File: src/rtl/fx_channel_engine_if.sv
// Frame-in / frame-out sample bus of the multi-channel distortion engine.
// The engine sits on the slave side; the audio front end is the master.
interface fx_channel_engine_if #(
   parameter int CHANNELS = 2,
   parameter int DATA_W   = 16,
   parameter int GAIN_W   = 8
);
   logic                       in_valid;
   logic                       in_ready;
   logic [CHANNELS*DATA_W-1:0] in_frame;
   logic [1:0]                 mode;
   logic [GAIN_W-1:0]          gain;
   logic                       out_valid;
   logic [CHANNELS*DATA_W-1:0] out_frame;
   logic                       fading;

   modport master (output in_valid, in_frame, mode, gain,
                   input  in_ready, out_valid, out_frame, fading);
   modport slave  (input  in_valid, in_frame, mode, gain,
                   output in_ready, out_valid, out_frame, fading);
endinterface

File: src/rtl/fx_channel_engine.sv
// Time-multiplexed distortion engine: one channel per cycle through a
// gain -> shape -> blend pipeline, with a crossfade on every mode change.
module fx_channel_engine #(
   parameter int CHANNELS   = 2,
   parameter int DATA_W     = 16,
   parameter int GAIN_W     = 8,
   parameter int FADE_SHIFT = 6
) (
   input logic                CLOCK_50,
   input logic                reset_n,
   fx_channel_engine_if.slave bus
);
   localparam int CW = $clog2(CHANNELS + 2);
   localparam int PW = DATA_W + GAIN_W + 1;
   localparam int BW = DATA_W + FADE_SHIFT + 2;
   localparam logic signed [DATA_W-1:0] DMAX  = {1'b0, {(DATA_W-1){1'b1}}};
   localparam logic signed [DATA_W-1:0] DMIN  = {1'b1, {(DATA_W-1){1'b0}}};
   localparam logic signed [PW-1:0]     PMAX  = PW'(DMAX);
   localparam logic signed [PW-1:0]     PMIN  = PW'(DMIN);
   localparam logic signed [DATA_W:0]   TW    = {3'b000, 1'b1, {(DATA_W-3){1'b0}}};
   localparam logic signed [DATA_W:0]   TQ    = {5'b00000, 1'b1, {(DATA_W-5){1'b0}}};
   localparam logic [FADE_SHIFT:0]      KFULL = {1'b1, {FADE_SHIFT{1'b0}}};

   typedef enum logic [1:0] {IDLE, RUN, DONE} state_t;

   state_t                           state_q, state_d;
   logic [CW-1:0]                    cnt_q, cnt_d;
   logic [CHANNELS-1:0][DATA_W-1:0]  frame_q, frame_d, res_q, res_d, out_q, out_d;
   logic [GAIN_W-1:0]                gain_q, gain_d;
   logic [1:0]                       act_q, act_d, old_q, old_d;
   logic [FADE_SHIFT-1:0]            k_q, k_d;
   logic                             fading_q, fading_d, ready_q, ready_d;
   logic signed [DATA_W-1:0]         s1_q, s1_d, s2n_q, s2n_d, s2o_q, s2o_d;
   logic signed [DATA_W-1:0]         samp, blnd;
   logic signed [PW-1:0]             prod;
   logic signed [BW-1:0]             acc;
   logic                             accept;

   function automatic logic signed [DATA_W-1:0] shape(input logic [1:0] m,
                                                      input logic signed [DATA_W-1:0] x);
      logic signed [DATA_W:0] xw, ax, r;
      xw = DATA_W'(x) == x ? {x[DATA_W-1], x} : {x[DATA_W-1], x};
      ax = xw[DATA_W] ? -xw : xw;
      r  = xw;
      case (m)
         2'b01: if (ax > TW) r = xw[DATA_W] ? -(TW + ((ax - TW) >>> 2)) : (TW + ((ax - TW) >>> 2));
         2'b10: if (xw > TW) r = TW; else if (xw < -TW) r = -TW;
         2'b11: begin
            if (xw > TQ) r = TQ; else if (xw < -TQ) r = -TQ;
            r = r <<< 2;
         end
         default: r = xw;
      endcase
      return r[DATA_W-1:0];
   endfunction

   assign accept        = bus.in_valid && ready_q;
   assign bus.in_ready  = ready_q;
   assign bus.out_valid = (state_q == DONE);
   assign bus.out_frame = out_q;
   assign bus.fading    = fading_q;

   always_comb begin
      state_d  = state_q;
      cnt_d    = cnt_q;
      frame_d  = frame_q;
      gain_d   = gain_q;
      act_d    = act_q;
      old_d    = old_q;
      k_d      = k_q;
      fading_d = fading_q;
      out_d    = out_q;
      res_d    = res_q;
      samp     = '0;

      for (int c = 0; c < CHANNELS; c++)
         if (cnt_q == CW'(c)) samp = frame_q[c];
      prod = PW'(samp) * PW'($signed({1'b0, gain_q}));
      prod = prod >>> (GAIN_W - 4);
      if (prod > PMAX)      s1_d = DMAX;
      else if (prod < PMIN) s1_d = DMIN;
      else                  s1_d = prod[DATA_W-1:0];

      s2n_d = shape(act_q, s1_q);
      s2o_d = shape(old_q, s1_q);

      // k weights the outgoing mode; k=0 passes the active mode straight through
      acc  = BW'(s2o_q) * BW'($signed({1'b0, k_q}))
           + BW'(s2n_q) * BW'($signed({1'b0, KFULL - {1'b0, k_q}}));
      acc  = acc >>> FADE_SHIFT;
      blnd = acc[DATA_W-1:0];

      if (state_q == RUN)
         for (int c = 0; c < CHANNELS; c++)
            if (cnt_q == CW'(c + 2)) res_d[c] = blnd;

      unique case (state_q)
         IDLE: if (accept) begin
            state_d = RUN;
            cnt_d   = '0;
            frame_d = bus.in_frame;
            gain_d  = bus.gain;
            if (!fading_q && bus.mode != act_q) begin
               old_d    = act_q;
               act_d    = bus.mode;
               k_d      = '1;
               fading_d = 1'b1;
            end else if (fading_q) begin
               k_d = k_q - FADE_SHIFT'(1);
            end
         end
         RUN: begin
            cnt_d = cnt_q + CW'(1);
            if (cnt_q == CW'(CHANNELS + 1)) begin
               state_d = DONE;
               out_d   = res_d;
            end
         end
         DONE: begin
            state_d = IDLE;
            if (fading_q && k_q == '0) fading_d = 1'b0;
         end
         default: state_d = IDLE;
      endcase

      ready_d = (state_d == IDLE);
   end

   always_ff @(posedge CLOCK_50) begin
      if (!reset_n) begin
         state_q  <= IDLE;
         cnt_q    <= '0;
         frame_q  <= '0;
         res_q    <= '0;
         out_q    <= '0;
         gain_q   <= '0;
         act_q    <= 2'b00;
         old_q    <= 2'b00;
         k_q      <= '0;
         fading_q <= 1'b0;
         ready_q  <= 1'b0;
         s1_q     <= '0;
         s2n_q    <= '0;
         s2o_q    <= '0;
      end else begin
         state_q  <= state_d;
         cnt_q    <= cnt_d;
         frame_q  <= frame_d;
         res_q    <= res_d;
         out_q    <= out_d;
         gain_q   <= gain_d;
         act_q    <= act_d;
         old_q    <= old_d;
         k_q      <= k_d;
         fading_q <= fading_d;
         ready_q  <= ready_d;
         s1_q     <= s1_d;
         s2n_q    <= s2n_d;
         s2o_q    <= s2o_d;
      end
   end
endmodule
File: src/flat_wrapper.sv
// flat-port wrapper written by rule: the top's interface ports become plain ports
module fx_channel_engine_flat 
#(
   parameter int CHANNELS   = 2,
   parameter int DATA_W     = 16,
   parameter int GAIN_W     = 8,
   parameter int FADE_SHIFT = 6
)
  (CLOCK_50, reset_n, bus_in_valid, bus_in_frame, bus_mode, bus_gain, bus_in_ready, bus_out_valid, bus_out_frame, bus_fading);
  fx_channel_engine_if #(.CHANNELS(CHANNELS), .DATA_W(DATA_W), .GAIN_W(GAIN_W)) bus_i ();
  input logic CLOCK_50;
  input logic reset_n;
  input wire logic [$bits(bus_i.in_valid)-1:0] bus_in_valid;
  input wire logic [$bits(bus_i.in_frame)-1:0] bus_in_frame;
  input wire logic [$bits(bus_i.mode)-1:0] bus_mode;
  input wire logic [$bits(bus_i.gain)-1:0] bus_gain;
  output wire logic [$bits(bus_i.in_ready)-1:0] bus_in_ready;
  output wire logic [$bits(bus_i.out_valid)-1:0] bus_out_valid;
  output wire logic [$bits(bus_i.out_frame)-1:0] bus_out_frame;
  output wire logic [$bits(bus_i.fading)-1:0] bus_fading;
  assign bus_i.in_valid = bus_in_valid;
  assign bus_i.in_frame = bus_in_frame;
  assign bus_i.mode = bus_mode;
  assign bus_i.gain = bus_gain;
  assign bus_in_ready = bus_i.in_ready;
  assign bus_out_valid = bus_i.out_valid;
  assign bus_out_frame = bus_i.out_frame;
  assign bus_fading = bus_i.fading;
  fx_channel_engine #(.CHANNELS(CHANNELS), .DATA_W(DATA_W), .GAIN_W(GAIN_W), .FADE_SHIFT(FADE_SHIFT)) u_core (.CLOCK_50(CLOCK_50), .reset_n(reset_n), .bus(bus_i));
endmodule
File: config.mk
export PLATFORM = ihp-sg13g2
export DESIGN_NAME = fx_channel_engine_flat
export DESIGN_NICKNAME = d
export VERILOG_FILES = /design/src/rtl/fx_channel_engine_if.sv /design/src/rtl/fx_channel_engine.sv /design/src/flat_wrapper.sv
export SDC_FILE = /design/constraint.sdc
export NUM_CORES = 1
export LEC_CHECK = 0
export ABC_AREA = 1
export ABC_CLOCK_PERIOD_IN_PS = 8600
export BUFFER_PORTS_ARGS = -buffer_cell sg13g2_buf_1
export CAP_MARGIN = 20
export CORE_UTILIZATION = 50
export CTS_CLUSTER_SIZE = 4
export DETAILED_ROUTE_END_ITERATION = 12
export PLACE_DENSITY = 0.77
export SLEW_MARGIN = 40
export SYNTH_ARGS = -nofsm -noshare
export SYNTH_HDL_FRONTEND = slang
export SYNTH_SLANG_ARGS = --single-unit
File: constraint.sdc
create_clock -name CLOCK_50 -period 8.6 [get_ports CLOCK_50]
set_input_delay 1.29 -clock CLOCK_50 [delete_from_list [all_inputs] [get_ports CLOCK_50]]
set_output_delay 1.29 -clock CLOCK_50 [all_outputs]
set_load 0.01 [all_outputs]
==> key figures, run 1 <==
Clock tree
  • Cts repair resizes: 0
  • Clk root buf: buf_8
  • CTS tree: built
  • Num CTS Buffers: 49
  • H-tree depth: 5
  • Setup Fix Bufs, Post-CTS: 0
  • Clock Tree Buf Depth: 3
  • Clock-pin slew on the worst setup and hold paths: 0.03 ns
  • Clock Latency Late Sink: roughly 0.38 ns
  • CTS sink cnt: 151
  • Hold buffer count at cts: 0

STA
  • Max-fanout violation count: 1
  • Fin crit period: about 4.2 ns
  • Final Max Slew Viols: 0
  • Final hold vios: 0
  • Final period util: 49.2%
  • Final setup viols: 0
  • Slew Limit Headroom: 84.4%
  • RSZ-0062 raised after global routing: false
  • Clock Skews: 0.00889 ns
  • Final worst slack: 4.37 ns
  • Max Clk Rate: 236 MHz
  • Setup TNS: 0 ns
  • Worst slew pin tran: 0.392 ns

Die
  • Core Box Area: roughly 71,000 um^2
  • Site Rows: 70
  • Die width: 304 um
  • Tap cells: 0
  • Initial core utilization: between 50% and 60%
  • Die area: 92,200 um^2
  • Die height: 304 um
  • I/O Pins: 80

Yosys
  • Cells after Synth: around 3,200
  • Synth Area per Inst: 11.3 um^2
  • Count of cell types in the netlist: 37
  • Post-Syn Area: 36,100 um^2
  • Yosys reg bits: roughly 150
  • Post-synthesis sequential area ratio: 20.5%
  • Synthesis Warnings: 1

Global route
  • Pin count of the biggest net entering global routing: 17
  • Initial antenna violation count: 0
  • Global-route wire length before repair: 111,000 um
  • GRT Overall Usage: 9.69%
  • Vias in the first global route: 18,900
  • Grt total ovfl: 0

Worst hold path
  • Worst Hold Launch: u_core.gain_q[0]
  • Worst hold path depth: 2
  • WHS Endpoint: u_core.gain_q[0]
  • Hold Crit Class: register to register

Place
  • DP Wirelength: 57,300 um
  • Setup slack at placement: 4.35 ns
  • GP Congestion: ~0.53
  • Dpl cell area: 36,700 um^2
  • PortBufs: just under 80

Setup path
  • R2r setup slk: 4.37 ns
  • CP peak stage delay: 0.24 ns
  • R2R Path End: u_core.s1_q[4]
  • Arrival time at the worst endpoint: 4.48 ns
  • Critical Path Start Type: register
  • Crit Path Max Fanout: 8
  • CP endpoint kind: register
  • Slowest CP cell: dfrbpq_1
  • FF-to-FF Start: u_core.cnt_q[1]
  • Crit path kind: register to register
  • Critical Path RT: 8.84 ns
  • Worst r2r path cells: 35

Route
  • WL Metal2: approximately 36,000 um
  • Drt wl/cell: 20.3 um
  • Metal4 wire len: 3540 um
  • Remaining DRCs: 0
  • Initial drt markers: 1,120
  • Vias: 19,300
  • Metal3 Wirelength: 29,200 um
  • Via density: 5.70
  • Drt pass-1 iters: 5
  • Post-DRT Antenna Nets: 0
  • Routed WL: 68,700 um

Status
  • Status: finished with violations
  • Failing checks: fanout limit

Power and ir drop
  • Maximum vdd ir drop: 2.63 mV
  • PD cells: about 80 nW/um^2
  • Pleak: between 2 and 2.5 uW

Cells and area
  • Area growth, synth to finish: 6.16%
  • Share of layout cells above drive strength 1: 5.52%
  • N_diodes: 0
  • Finished Cell Area: 38,300 um^2
  • Final net count: 3,425

Flow run
  • Max-cap violations: 0
## layout by cell type, fill, tap and decap left out, drive strengths merged, types with 151 or more instances in the layout
cell      n
inv     350
buf     241
xor2    290
tiehi   151
a21oi   301
nor2    302
xnor2   261
dfrbpq  151
nand2   614
o21ai   156
## cell families after synthesis
logic type             synth area share (%)
AND/OR/NAND/NOR                        30.8
AO/OA/AOI/OAI                          16.2
XOR/XNOR                               22.2
buffers and inverters                  10.3
flip-flops                             20.5
other                                0.0201
## per-layer routing
layer / GRT usage (%) / vias up / part of all wire [%]
Metal1: - / 10400 / -
Metal2: 24.3 / 8448 / 52
Metal4: 0.0369 / 0 / 5.2
Metal5: 0 / - / 0
Metal3: 15.3 / 506 / 42
## synthesized netlist by cell type (all sizes together)
| library cell | instances | area (um^2) |
|---|---|---|
| a21o | 57 | 724 |
| nand2b | 92 | 873 |
| a22oi | 46 | 499 |
| or2 | 13 | 120 |
| o21ai | 156 | 1420 |
| xnor2 | 261 | 3790 |
| dfrbpq | 151 | 7400 |
| nand2 | 614 | 4750 |
| and2 | 53 | 481 |
| nand3b | 2 | 25.4 |
| nor3 | 24 | 225 |
| xor2 | 290 | 4210 |
| nand3 | 134 | 1220 |
| inv | 341 | 1910 |
| tiehi | 1 | 7.26 |
| nor4 | 21 | 240 |
| nor2 | 302 | 2240 |
| a21oi | 301 | 2800 |
| nor2b | 95 | 876 |
| a221oi | 27 | 392 |
| buf | 195 | 1810 |
| nand4 | 6 | 65.3 |
## sequential cells by signal, indices dropped and copies added, names as in the netlist, 2 cells and up
register              flops
u_core.k_q                6
u_core.s2o_q             16
u_core.cnt_q              2
u_core.state_q            2
u_core.act_q              2
u_core.frame_q           32
u_core.s2n_q             15
u_core.s1_q              16
u_core.old_q              2
u_core.bus.out_frame     32
u_core.gain_q             8
u_core.res_q             16
## how the worst max path moves through the flow
stage / startpoint / endpoint / slack [ns]
after floorplan: u_core.k_q[0] / u_core.res_q[15] / 5.17
after global placement: u_core.cnt_q[1] / u_core.s1_q[3] / 4.45
after detailed placement: u_core.cnt_q[1] / u_core.s1_q[0] / 4.35
after CTS: u_core.cnt_q[1] / u_core.s1_q[3] / 4.34
after global routing: u_core.cnt_q[1] / u_core.s1_q[3] / 3.90
final: u_core.cnt_q[1] / u_core.s1_q[4] / 4.37
## critical path: cells and delay by family, from the launching register on
family,cells,cell delay [ns]
compound gates,4,0.49
xor+xnor,7,0.97
flops,1,0.24
buf+inv,4,0.76
simple gates,20,1.62
## area by class of cell
class	instances	area [um^2]
flip-flops and latches	151	7400
fillers	4270	32700
clock buffers	49	1500
multi-input cells	2494	24900
tie cells	151	1100
clock inverters	9	49.0
repair buffers	192	1390
inverters	341	1910
## metrics by stage
step | utilization, % | cells | total power (uW) | hold WS [ns]
5_1_grt | 53.9 | 3387 | 3220 | 0.309
6_report | 53.9 | 3387 | 3040 | 0.292
4_1_cts | 53.9 | 3387 | 3040 | 0.289
3_3_place_gp | 51.7 | 3329 | 2190 | 0.280
2_1_floorplan | - | 3332 | 2040 | 0.271
3_5_place_dp | 51.7 | 3329 | 2210 | 0.281
## power by group
group	switching (uW)	internal [uW]	total, uW
sequential	68.4	1040	1110
combinational	669	438	1110
clock	264	555	821
total	1000	2030	3040
No activity file was read; power rests on OpenSTA's default activity.
==> run 2: changes to the inputs <==
--- a/config.mk
+++ b/config.mk
@@ -6,7 +6,7 @@
 export NUM_CORES = 1
 export LEC_CHECK = 0
 export ABC_AREA = 1
-export ABC_CLOCK_PERIOD_IN_PS = 8600
+export ABC_CLOCK_PERIOD_IN_PS = 4000
 export BUFFER_PORTS_ARGS = -buffer_cell sg13g2_buf_1
 export CAP_MARGIN = 20
 export CORE_UTILIZATION = 50
==> constraint.sdc (replaced) <==
create_clock -name CLOCK_50 -period 4 [get_ports CLOCK_50]
set_input_delay 0.6 -clock CLOCK_50 [delete_from_list [all_inputs] [get_ports CLOCK_50]]
set_output_delay 0.6 -clock CLOCK_50 [all_outputs]
set_load 0.01 [all_outputs]
==> key figures, run 2 (synthesis gave the netlist of run 1 again) <==
Setup path
  • Crit Path Max Fanout: 8 (unchanged)
  • Arrival time at the worst endpoint: 4.15 ns (-0.33 ns)
  • CP peak stage delay: 0.22 ns (-0.02 ns)
  • Most frequent CP cell: nand2_2
  • Critical Path Start Type: register
  • R2R Path End: u_core.res_q[15]
  • FF-to-FF Start: u_core.k_q[0]
  • R2r setup slk: 0.1 ns (-4.27 ns)
  • Critical Path RT: 4.25 ns (-4.59 ns)
  • Crit path kind: register to register
  • Slowest CP cell: xor2_1
  • CP endpoint kind: register
  • Worst r2r path cells: 36 (+2.9%)

Cells and area
  • Area growth, synth to finish: 9.69%
  • N_diodes: 0 (unchanged)
  • Final net count: 3,544 (+3.5%)
  • Final core utilization: 55.7% (+1.8 points)
  • Most frequent cells in the layout: nand2_1, inv_1, xor2_1
  • Share of layout cells above drive strength 1: 7.93% (+2.4 points)
  • Finished Cell Area: 39,600 um^2 (+3.3%)
  • Most common cell after layout, fill and taps aside: nand2_1

Global route
  • Initial antenna violation count: 0 (unchanged)
  • Pin count of the biggest net entering global routing: 17 (unchanged)
  • Global-route wire length before repair: 111,000 um (about the same)
  • Vias in the first global route: 18,800 (-0.19%)
  • GRT Overall Usage: 9.68% (-0.012 points)
  • Grt total ovfl: 0 (unchanged)

STA
  • Worst slew pin tran: 0.400 ns (+0.00818 ns)
  • Max Clk Rate: 256 MHz (+8.5%)
  • Max-fanout violation count: 1 (unchanged)
  • Setup TNS: 0 ns (unchanged)
  • Final hold vios: 0 (unchanged)
  • WHS: 0.292 ns (-0.000579 ns)
  • Final Max Slew Viols: 0 (unchanged)
  • RSZ-0062 raised after global routing: true
  • Slew Limit Headroom: 84.1% (-0.33 points)
  • Final setup viols: 0 (unchanged)
  • Final period util: 97.5% (+48 points)
  • Fin crit period: 3.90 ns (-0.334 ns)
  • Clock Skews: 0.0112 ns (+0.00234 ns)

Clock tree
  • Clk root buf: buf_8
  • H-tree depth: 5 (unchanged)
  • Clock Latency Late Sink: 0.38 ns (about the same)
  • Clock Tree Buf Depth: 3 (unchanged)
  • Clock-pin slew on the worst setup and hold paths: 0.03 ns (about the same)
  • CTS sink cnt: 151 (unchanged)
  • Hold buffer count at cts: 0 (unchanged)
  • Num CTS Buffers: 49 (unchanged)
  • CTS tree: built

Worst hold path
  • Worst Hold Launch: u_core.frame_q[21]
  • WHS Endpoint: u_core.frame_q[21]
  • Worst hold path depth: 2 (unchanged)
  • Hold Crit Class: register to register

Place
  • PortBufs: 79 (unchanged)
  • Dpl cell area: 37,000 um^2 (+0.59%)
  • GP Congestion: 0.546 (+3.1%)
  • DP Wirelength: 57,400 um (+0.19%)

Status
  • Status: finished with violations
  • Failing checks: fanout limit

Die
  • Die area: 92,200 um^2 (unchanged)
  • Site Rows: 70 (unchanged)
  • Core Box Area: 71,000 um^2 (unchanged)
  • Initial core utilization: 50.8% (unchanged)
  • Die width: 304 um (unchanged)
  • Die height: 304 um (unchanged)
  • I/O Pins: 80 (unchanged)
  • Tap cells: 0 (unchanged)

Power and ir drop
  • Maximum vdd ir drop: 15.3 mV (+480%)
  • Power Total: 6720 uW (+120%)
  • Pleak: 2.10 uW (-3.5%)
  • PD cells: 170 nW/um^2 (+110%)

Route
  • Via density: 5.63 (-1.3%)
  • Post-DRT Antenna Nets: 0 (unchanged)
  • Remaining DRCs: 0 (unchanged)
  • Routed WL: 70,300 um (+2.4%)
  • Vias: 19,700 (+2.2%)
  • Drt wl/cell: 20.1 um (-1.1%)
  • Initial drt markers: 1,078 (-3.8%)
  • Drt pass-1 iters: 5 (unchanged)

Flow run
  • Max-cap violations: 0 (unchanged)
==> run 2: metrics by stage <==
| stage | instances | worst slack (ns) |
|---|---|---|
| floorplan | 3332 | 0.573 |
| global placement | 3355 | -0.113 |
| detailed placement | 3355 | -0.219 |
| CTS | 3423 | 0.00193 |
| global route | 3506 | -0.198 |
| finish | 3506 | 0.0987 |
==> run 2: area by class of cell <==
type	count	area, um^2
clock buffers	49	1500
flip-flops and latches	151	7400
clock inverters	9	49.0
multi-input cells	2494	25200
fillers	4250	31400
tie cells	151	1100
inverters	341	1910
repair buffers	311	2410
==> run 2: how the worst max path moves through the flow <==
stage | startpoint | slack [ns] | endpoint | cells past startpoint
6_report | u_core.k_q[0] | 0.1 | u_core.res_q[15] | 36
5_1_grt | u_core.cnt_q[1] | -0.20 | u_core.s1_q[8] | 40
4_1_cts | u_core.cnt_q[1] | 0.002 | u_core.s1_q[2] | 29
3_5_place_dp | u_core.cnt_q[1] | -0.22 | u_core.s1_q[2] | 36
3_3_place_gp | u_core.cnt_q[1] | -0.11 | u_core.s1_q[2] | 29
2_1_floorplan | u_core.k_q[0] | 0.57 | u_core.res_q[15] | 39
==> run 2: power breakdown <==
part	internal [uW]	switching (uW)	total, uW
combinational	1050	1530	2580
clock	1190	565	1760
sequential	2240	146	2380
total	4480	2240	6720
==> run 2: timing repair <==
action	4_1_cts	5_1_grt
pin swaps	6	89
setup endpoints to repair	16	47
resized for setup	3	77
setup buffers	10	84
==> run 2: layer usage <==
metal	GRT usage, %	up-vias	share of wire, %	routed length [um]
Metal1	-	10600	-	-
Metal2	24.7	8588	54	37800
Metal3	14.8	533	41	28700
Metal4	0.244	8	5.3	3760
Metal5	0	-	0.064	45
==> run 2: worst max-delay path: cells and delay by family, from the launching register on <==
family          cells  cell delay (ns)
flops               1             0.20
buf+inv             6             0.58
xor+xnor            8             1.31
compound gates      1             0.14
simple gates       21             1.56
==> run 3: changes to the inputs <==
--- a/config.mk
+++ b/config.mk
@@ -5,14 +5,13 @@
 export SDC_FILE = /design/constraint.sdc
 export NUM_CORES = 1
 export LEC_CHECK = 0
-export ABC_AREA = 1
 export ABC_CLOCK_PERIOD_IN_PS = 4000
 export BUFFER_PORTS_ARGS = -buffer_cell sg13g2_buf_1
 export CAP_MARGIN = 20
 export CORE_UTILIZATION = 50
 export CTS_CLUSTER_SIZE = 4
 export DETAILED_ROUTE_END_ITERATION = 12
-export PLACE_DENSITY = 0.77
+export PLACE_DENSITY = 0.76
 export SLEW_MARGIN = 40
 export SYNTH_ARGS = -nofsm -noshare
 export SYNTH_HDL_FRONTEND = slang
==> key figures, run 3 <==
Setup path
  • Slowest CP cell: dfrbpq_2
  • Worst r2r path cells: 30 (-17%)
  • FF-to-FF Start: u_core.k_q[2]
  • Crit path kind: register to register
  • R2r setup slk: -0.17 ns (-0.27 ns)
  • CP endpoint kind: register
  • Arrival time at the worst endpoint: 4.34 ns (+0.19 ns)
  • Critical Path Start Type: register
  • CP peak stage delay: 0.22 ns (about the same)
  • Critical Path RT: 4.17 ns (-0.08 ns)
  • Crit Path Max Fanout: 5 (-3)
  • R2R Path End: u_core.res_q[15]
  • Most frequent CP cell: o21ai_1

Die
  • Die width: 325 um (+7.1%)
  • Initial core utilization: 50.6% (-0.19 points)
  • Tap cells: 0 (unchanged)
  • I/O Pins: 80 (unchanged)
  • Site Rows: 76 (+8.6%)
  • Die height: 325 um (+7.1%)
  • Core Box Area: 83,200 um^2 (+17%)
  • Die area: 106,000 um^2 (+15%)

Worst hold path
  • Hold Crit Class: register to register
  • Worst Hold Launch: u_core.bus.out_frame[17]
  • Worst hold path depth: 2 (unchanged)
  • WHS Endpoint: u_core.bus.out_frame[17]

STA
  • Final period util: 104% (+6.8 points)
  • Setup TNS: -0.595 ns (-0.595 ns)
  • RSZ-0062 raised after global routing: true
  • Final hold vios: 0 (unchanged)
  • Final worst slack: -0.173 ns (-0.271 ns)
  • Fin crit period: 4.17 ns (+0.271 ns)
  • Max-fanout violation count: 1 (unchanged)
  • Worst slew pin tran: 0.538 ns (+0.138 ns)
  • Clock Skews: 0.00810 ns (-0.00313 ns)
  • Final setup viols: 6 (+6)
  • Max Clk Rate: 240 MHz (-6.5%)
  • Slew Limit Headroom: 78.5% (-5.5 points)
  • Final Max Slew Viols: 0 (unchanged)
  • WHS: 0.281 ns (-0.0108 ns)

Route
  • Drt wl/cell: 20.9 um (+4.2%)
  • Initial drt markers: 1,885 (+75%)
  • Vias: 26,900 (+36%)
  • Remaining DRCs: 0 (unchanged)
  • Via density: 5.91 (+4.9%)
  • Post-DRT Antenna Nets: 0 (unchanged)
  • Routed WL: 95,200 um (+35%)
  • Drt pass-1 iters: 5 (unchanged)

Clock tree
  • H-tree depth: 5 (unchanged)
  • CTS tree: built
  • Clock Tree Buf Depth: 3 (unchanged)
  • Clock-pin slew on the worst setup and hold paths: 0.02 ns (about the same)
  • Clock Latency Late Sink: 0.30 ns (-0.08 ns)
  • Hold buffer count at cts: 0 (unchanged)
  • Num CTS Buffers: 49 (unchanged)
  • Clk root buf: buf_16
  • CTS sink cnt: 151 (unchanged)

Yosys
  • Count of cell types in the netlist: 40 (+8.1%)
  • Largest cells by area after synthesis: dfrbpq_1, xnor2_1, nand2_1
  • Main synth FF type: dfrbpq_1
  • Synth Area per Inst: 11.6 um^2 (+2.5%)
  • Synthesis Warnings: 1 (unchanged)
  • Yosys reg bits: 151 (unchanged)
  • Post-synth top area cell: dfrbpq_1
  • Most common cell in the synthesized netlist: nand2_1
  • Post-synthesis sequential area ratio: 17.6% (-2.9 points)
  • Cells after Synth: 3,624 (+14%)
  • Commonest cells in the netlist: nand2_1, o21ai_1, xnor2_1
  • Post-Syn Area: 42,100 um^2 (+17%)
  • Area fraction of the dominant cell type after synthesis: 17.6% (-2.9 points)

Cells and area
  • Final core utilization: 61.4% (+5.6 points)
  • Area growth, synth to finish: 21.3%
  • Finished Cell Area: 51,000 um^2 (+29%)
  • Most common cell after layout, fill and taps aside: buf_1
  • Most frequent cells in the layout: buf_1, nand2_1, o21ai_1
  • FF+latch area: 7410 um^2 (about the same)
  • Share of layout cells above drive strength 1: 5.86% (-2.1 points)
  • Area occupied by multi-input gates: 30,900 um^2 (+23%)
  • N_diodes: 0 (unchanged)
  • Final net count: 4,591 (+30%)
  • Count of non-filler cells in the finished layout: 4,553 (+30%)
  • FILL cells: 4,557 (+7.2%)

Global route
  • Grt total ovfl: 0 (unchanged)
  • Global-route wire length before repair: 153,000 um (+37%)
  • Vias in the first global route: 25,300 (+34%)
  • GRT Overall Usage: 11.5% (+1.8 points)
  • Initial antenna violation count: 0 (unchanged)
  • Metal2 GRT Util: 30.0% (+5.3 points)
  • Grt Metal3 use: 16.7% (+1.9 points)
  • Most Crowded Layer GR: Metal2
  • Pin count of the biggest net entering global routing: 17 (unchanged)
  • Metal4 global-route usage: 0.805% (+0.56 points)

Place
  • PortBufs: 79 (unchanged)
  • Dpl cell area: 47,400 um^2 (+28%)
  • DP Wirelength: 75,900 um (+32%)
  • GP Congestion: 0.529 (-3.3%)
  • Cell Count Post-Placement: 4,366 (+30%)

Power and ir drop
  • Maximum vdd ir drop: 5.73 mV (-63%)
  • PD cells: 119 nW/um^2 (-30%)
  • Pleak: 2.29 uW (+8.7%)

Status
  • Failing checks: fanout limit, setup timing
  • Status: finished with violations

Flow run
  • Max-cap violations: 0 (unchanged)
## run 3: cell types whose count changed in the layout (fill, tap and decap cells not counted), moves of 53 or more
cell / delta
or2_1: +53
a22oi_1: +69
and2_1: +94
xnor2_1: +107
inv_1: -231
mux2_1: +87
xor2_1: -154
buf_1: +672
buf_2: +85
o21ai_1: +226
nand2_2: -110
## run 3: timing repair
item | 4_1_cts | 5_1_grt
pin swaps | 67 | 149
endpoints found under the setup margin | 17 | 31
setup buffers | 65 | 80
gates resized for setup | 31 | 71
## run 3: cells by family after synthesis
family | count (synthesis) | share of synthesized area (%)
compound gates | 893 | 21.2
xor+xnor | 504 | 17.4
buf+inv | 478 | 9.44
flops | 151 | 17.6
mux | 94 | 4.05
other cells | 1 | 0.0172
simple gates | 1503 | 30.4
## run 3: final cells by class
cell class / instances / area share [%]
inverters: 95 / 1.02
clock inverters: 9 / 0.0960
repair buffers: 1104 / 17.4
tie cells: 151 / 2.15
clock buffers: 49 / 4.36
flip-flops and latches: 151 / 14.5
multi-input cells: 2994 / 60.5
## run 3: worst max-delay path by stage
stage	cells after the start	startpoint	endpoint	slack (ns)
2_1_floorplan	30	u_core.k_q[0]	u_core.bus.out_frame[31]	0.17
3_3_place_gp	27	u_core.k_q[3]	u_core.bus.out_frame[31]	-0.09
3_5_place_dp	27	u_core.k_q[3]	u_core.bus.out_frame[31]	-0.18
4_1_cts	28	u_core.k_q[2]	u_core.bus.out_frame[31]	-0.02
5_1_grt	30	u_core.k_q[2]	u_core.res_q[15]	-0.54
6_report	30	u_core.k_q[2]	u_core.res_q[15]	-0.17
## run 3: metal layers
layer   share of wire (%)  up-vias  wire length, um
Metal1                  -    14000                -
Metal2                 52    11800            49300
Metal3                 40     1102            37700
Metal4                8.5       14             8060
Metal5              0.053        -               50
## run 3: critical path: cells and delay by family, from the launching register on
kind | cells | cell delay (ns)
AOI/OAI and AO/OA | 13 | 1.63
buffers and inverters | 6 | 0.70
DFF | 1 | 0.22
and+or+nand+nor | 7 | 0.87
xor gates and xnor gates | 2 | 0.29
muxes | 2 | 0.35
## run 3: per-stage QoR
stage | worst slack (ns) | power, uW
floorplan | 0.165 | 3170
global placement | -0.0939 | 3510
detailed placement | -0.182 | 3540
CTS | -0.0239 | 6030
global route | -0.544 | 6310
finish | -0.173 | 6080
## run 3: power by group
part	total [uW]	switching [uW]	internal, uW
combinational	1450	825	627
sequential	2190	55.0	2130
clock	2440	657	1780
total	6080	1540	4540
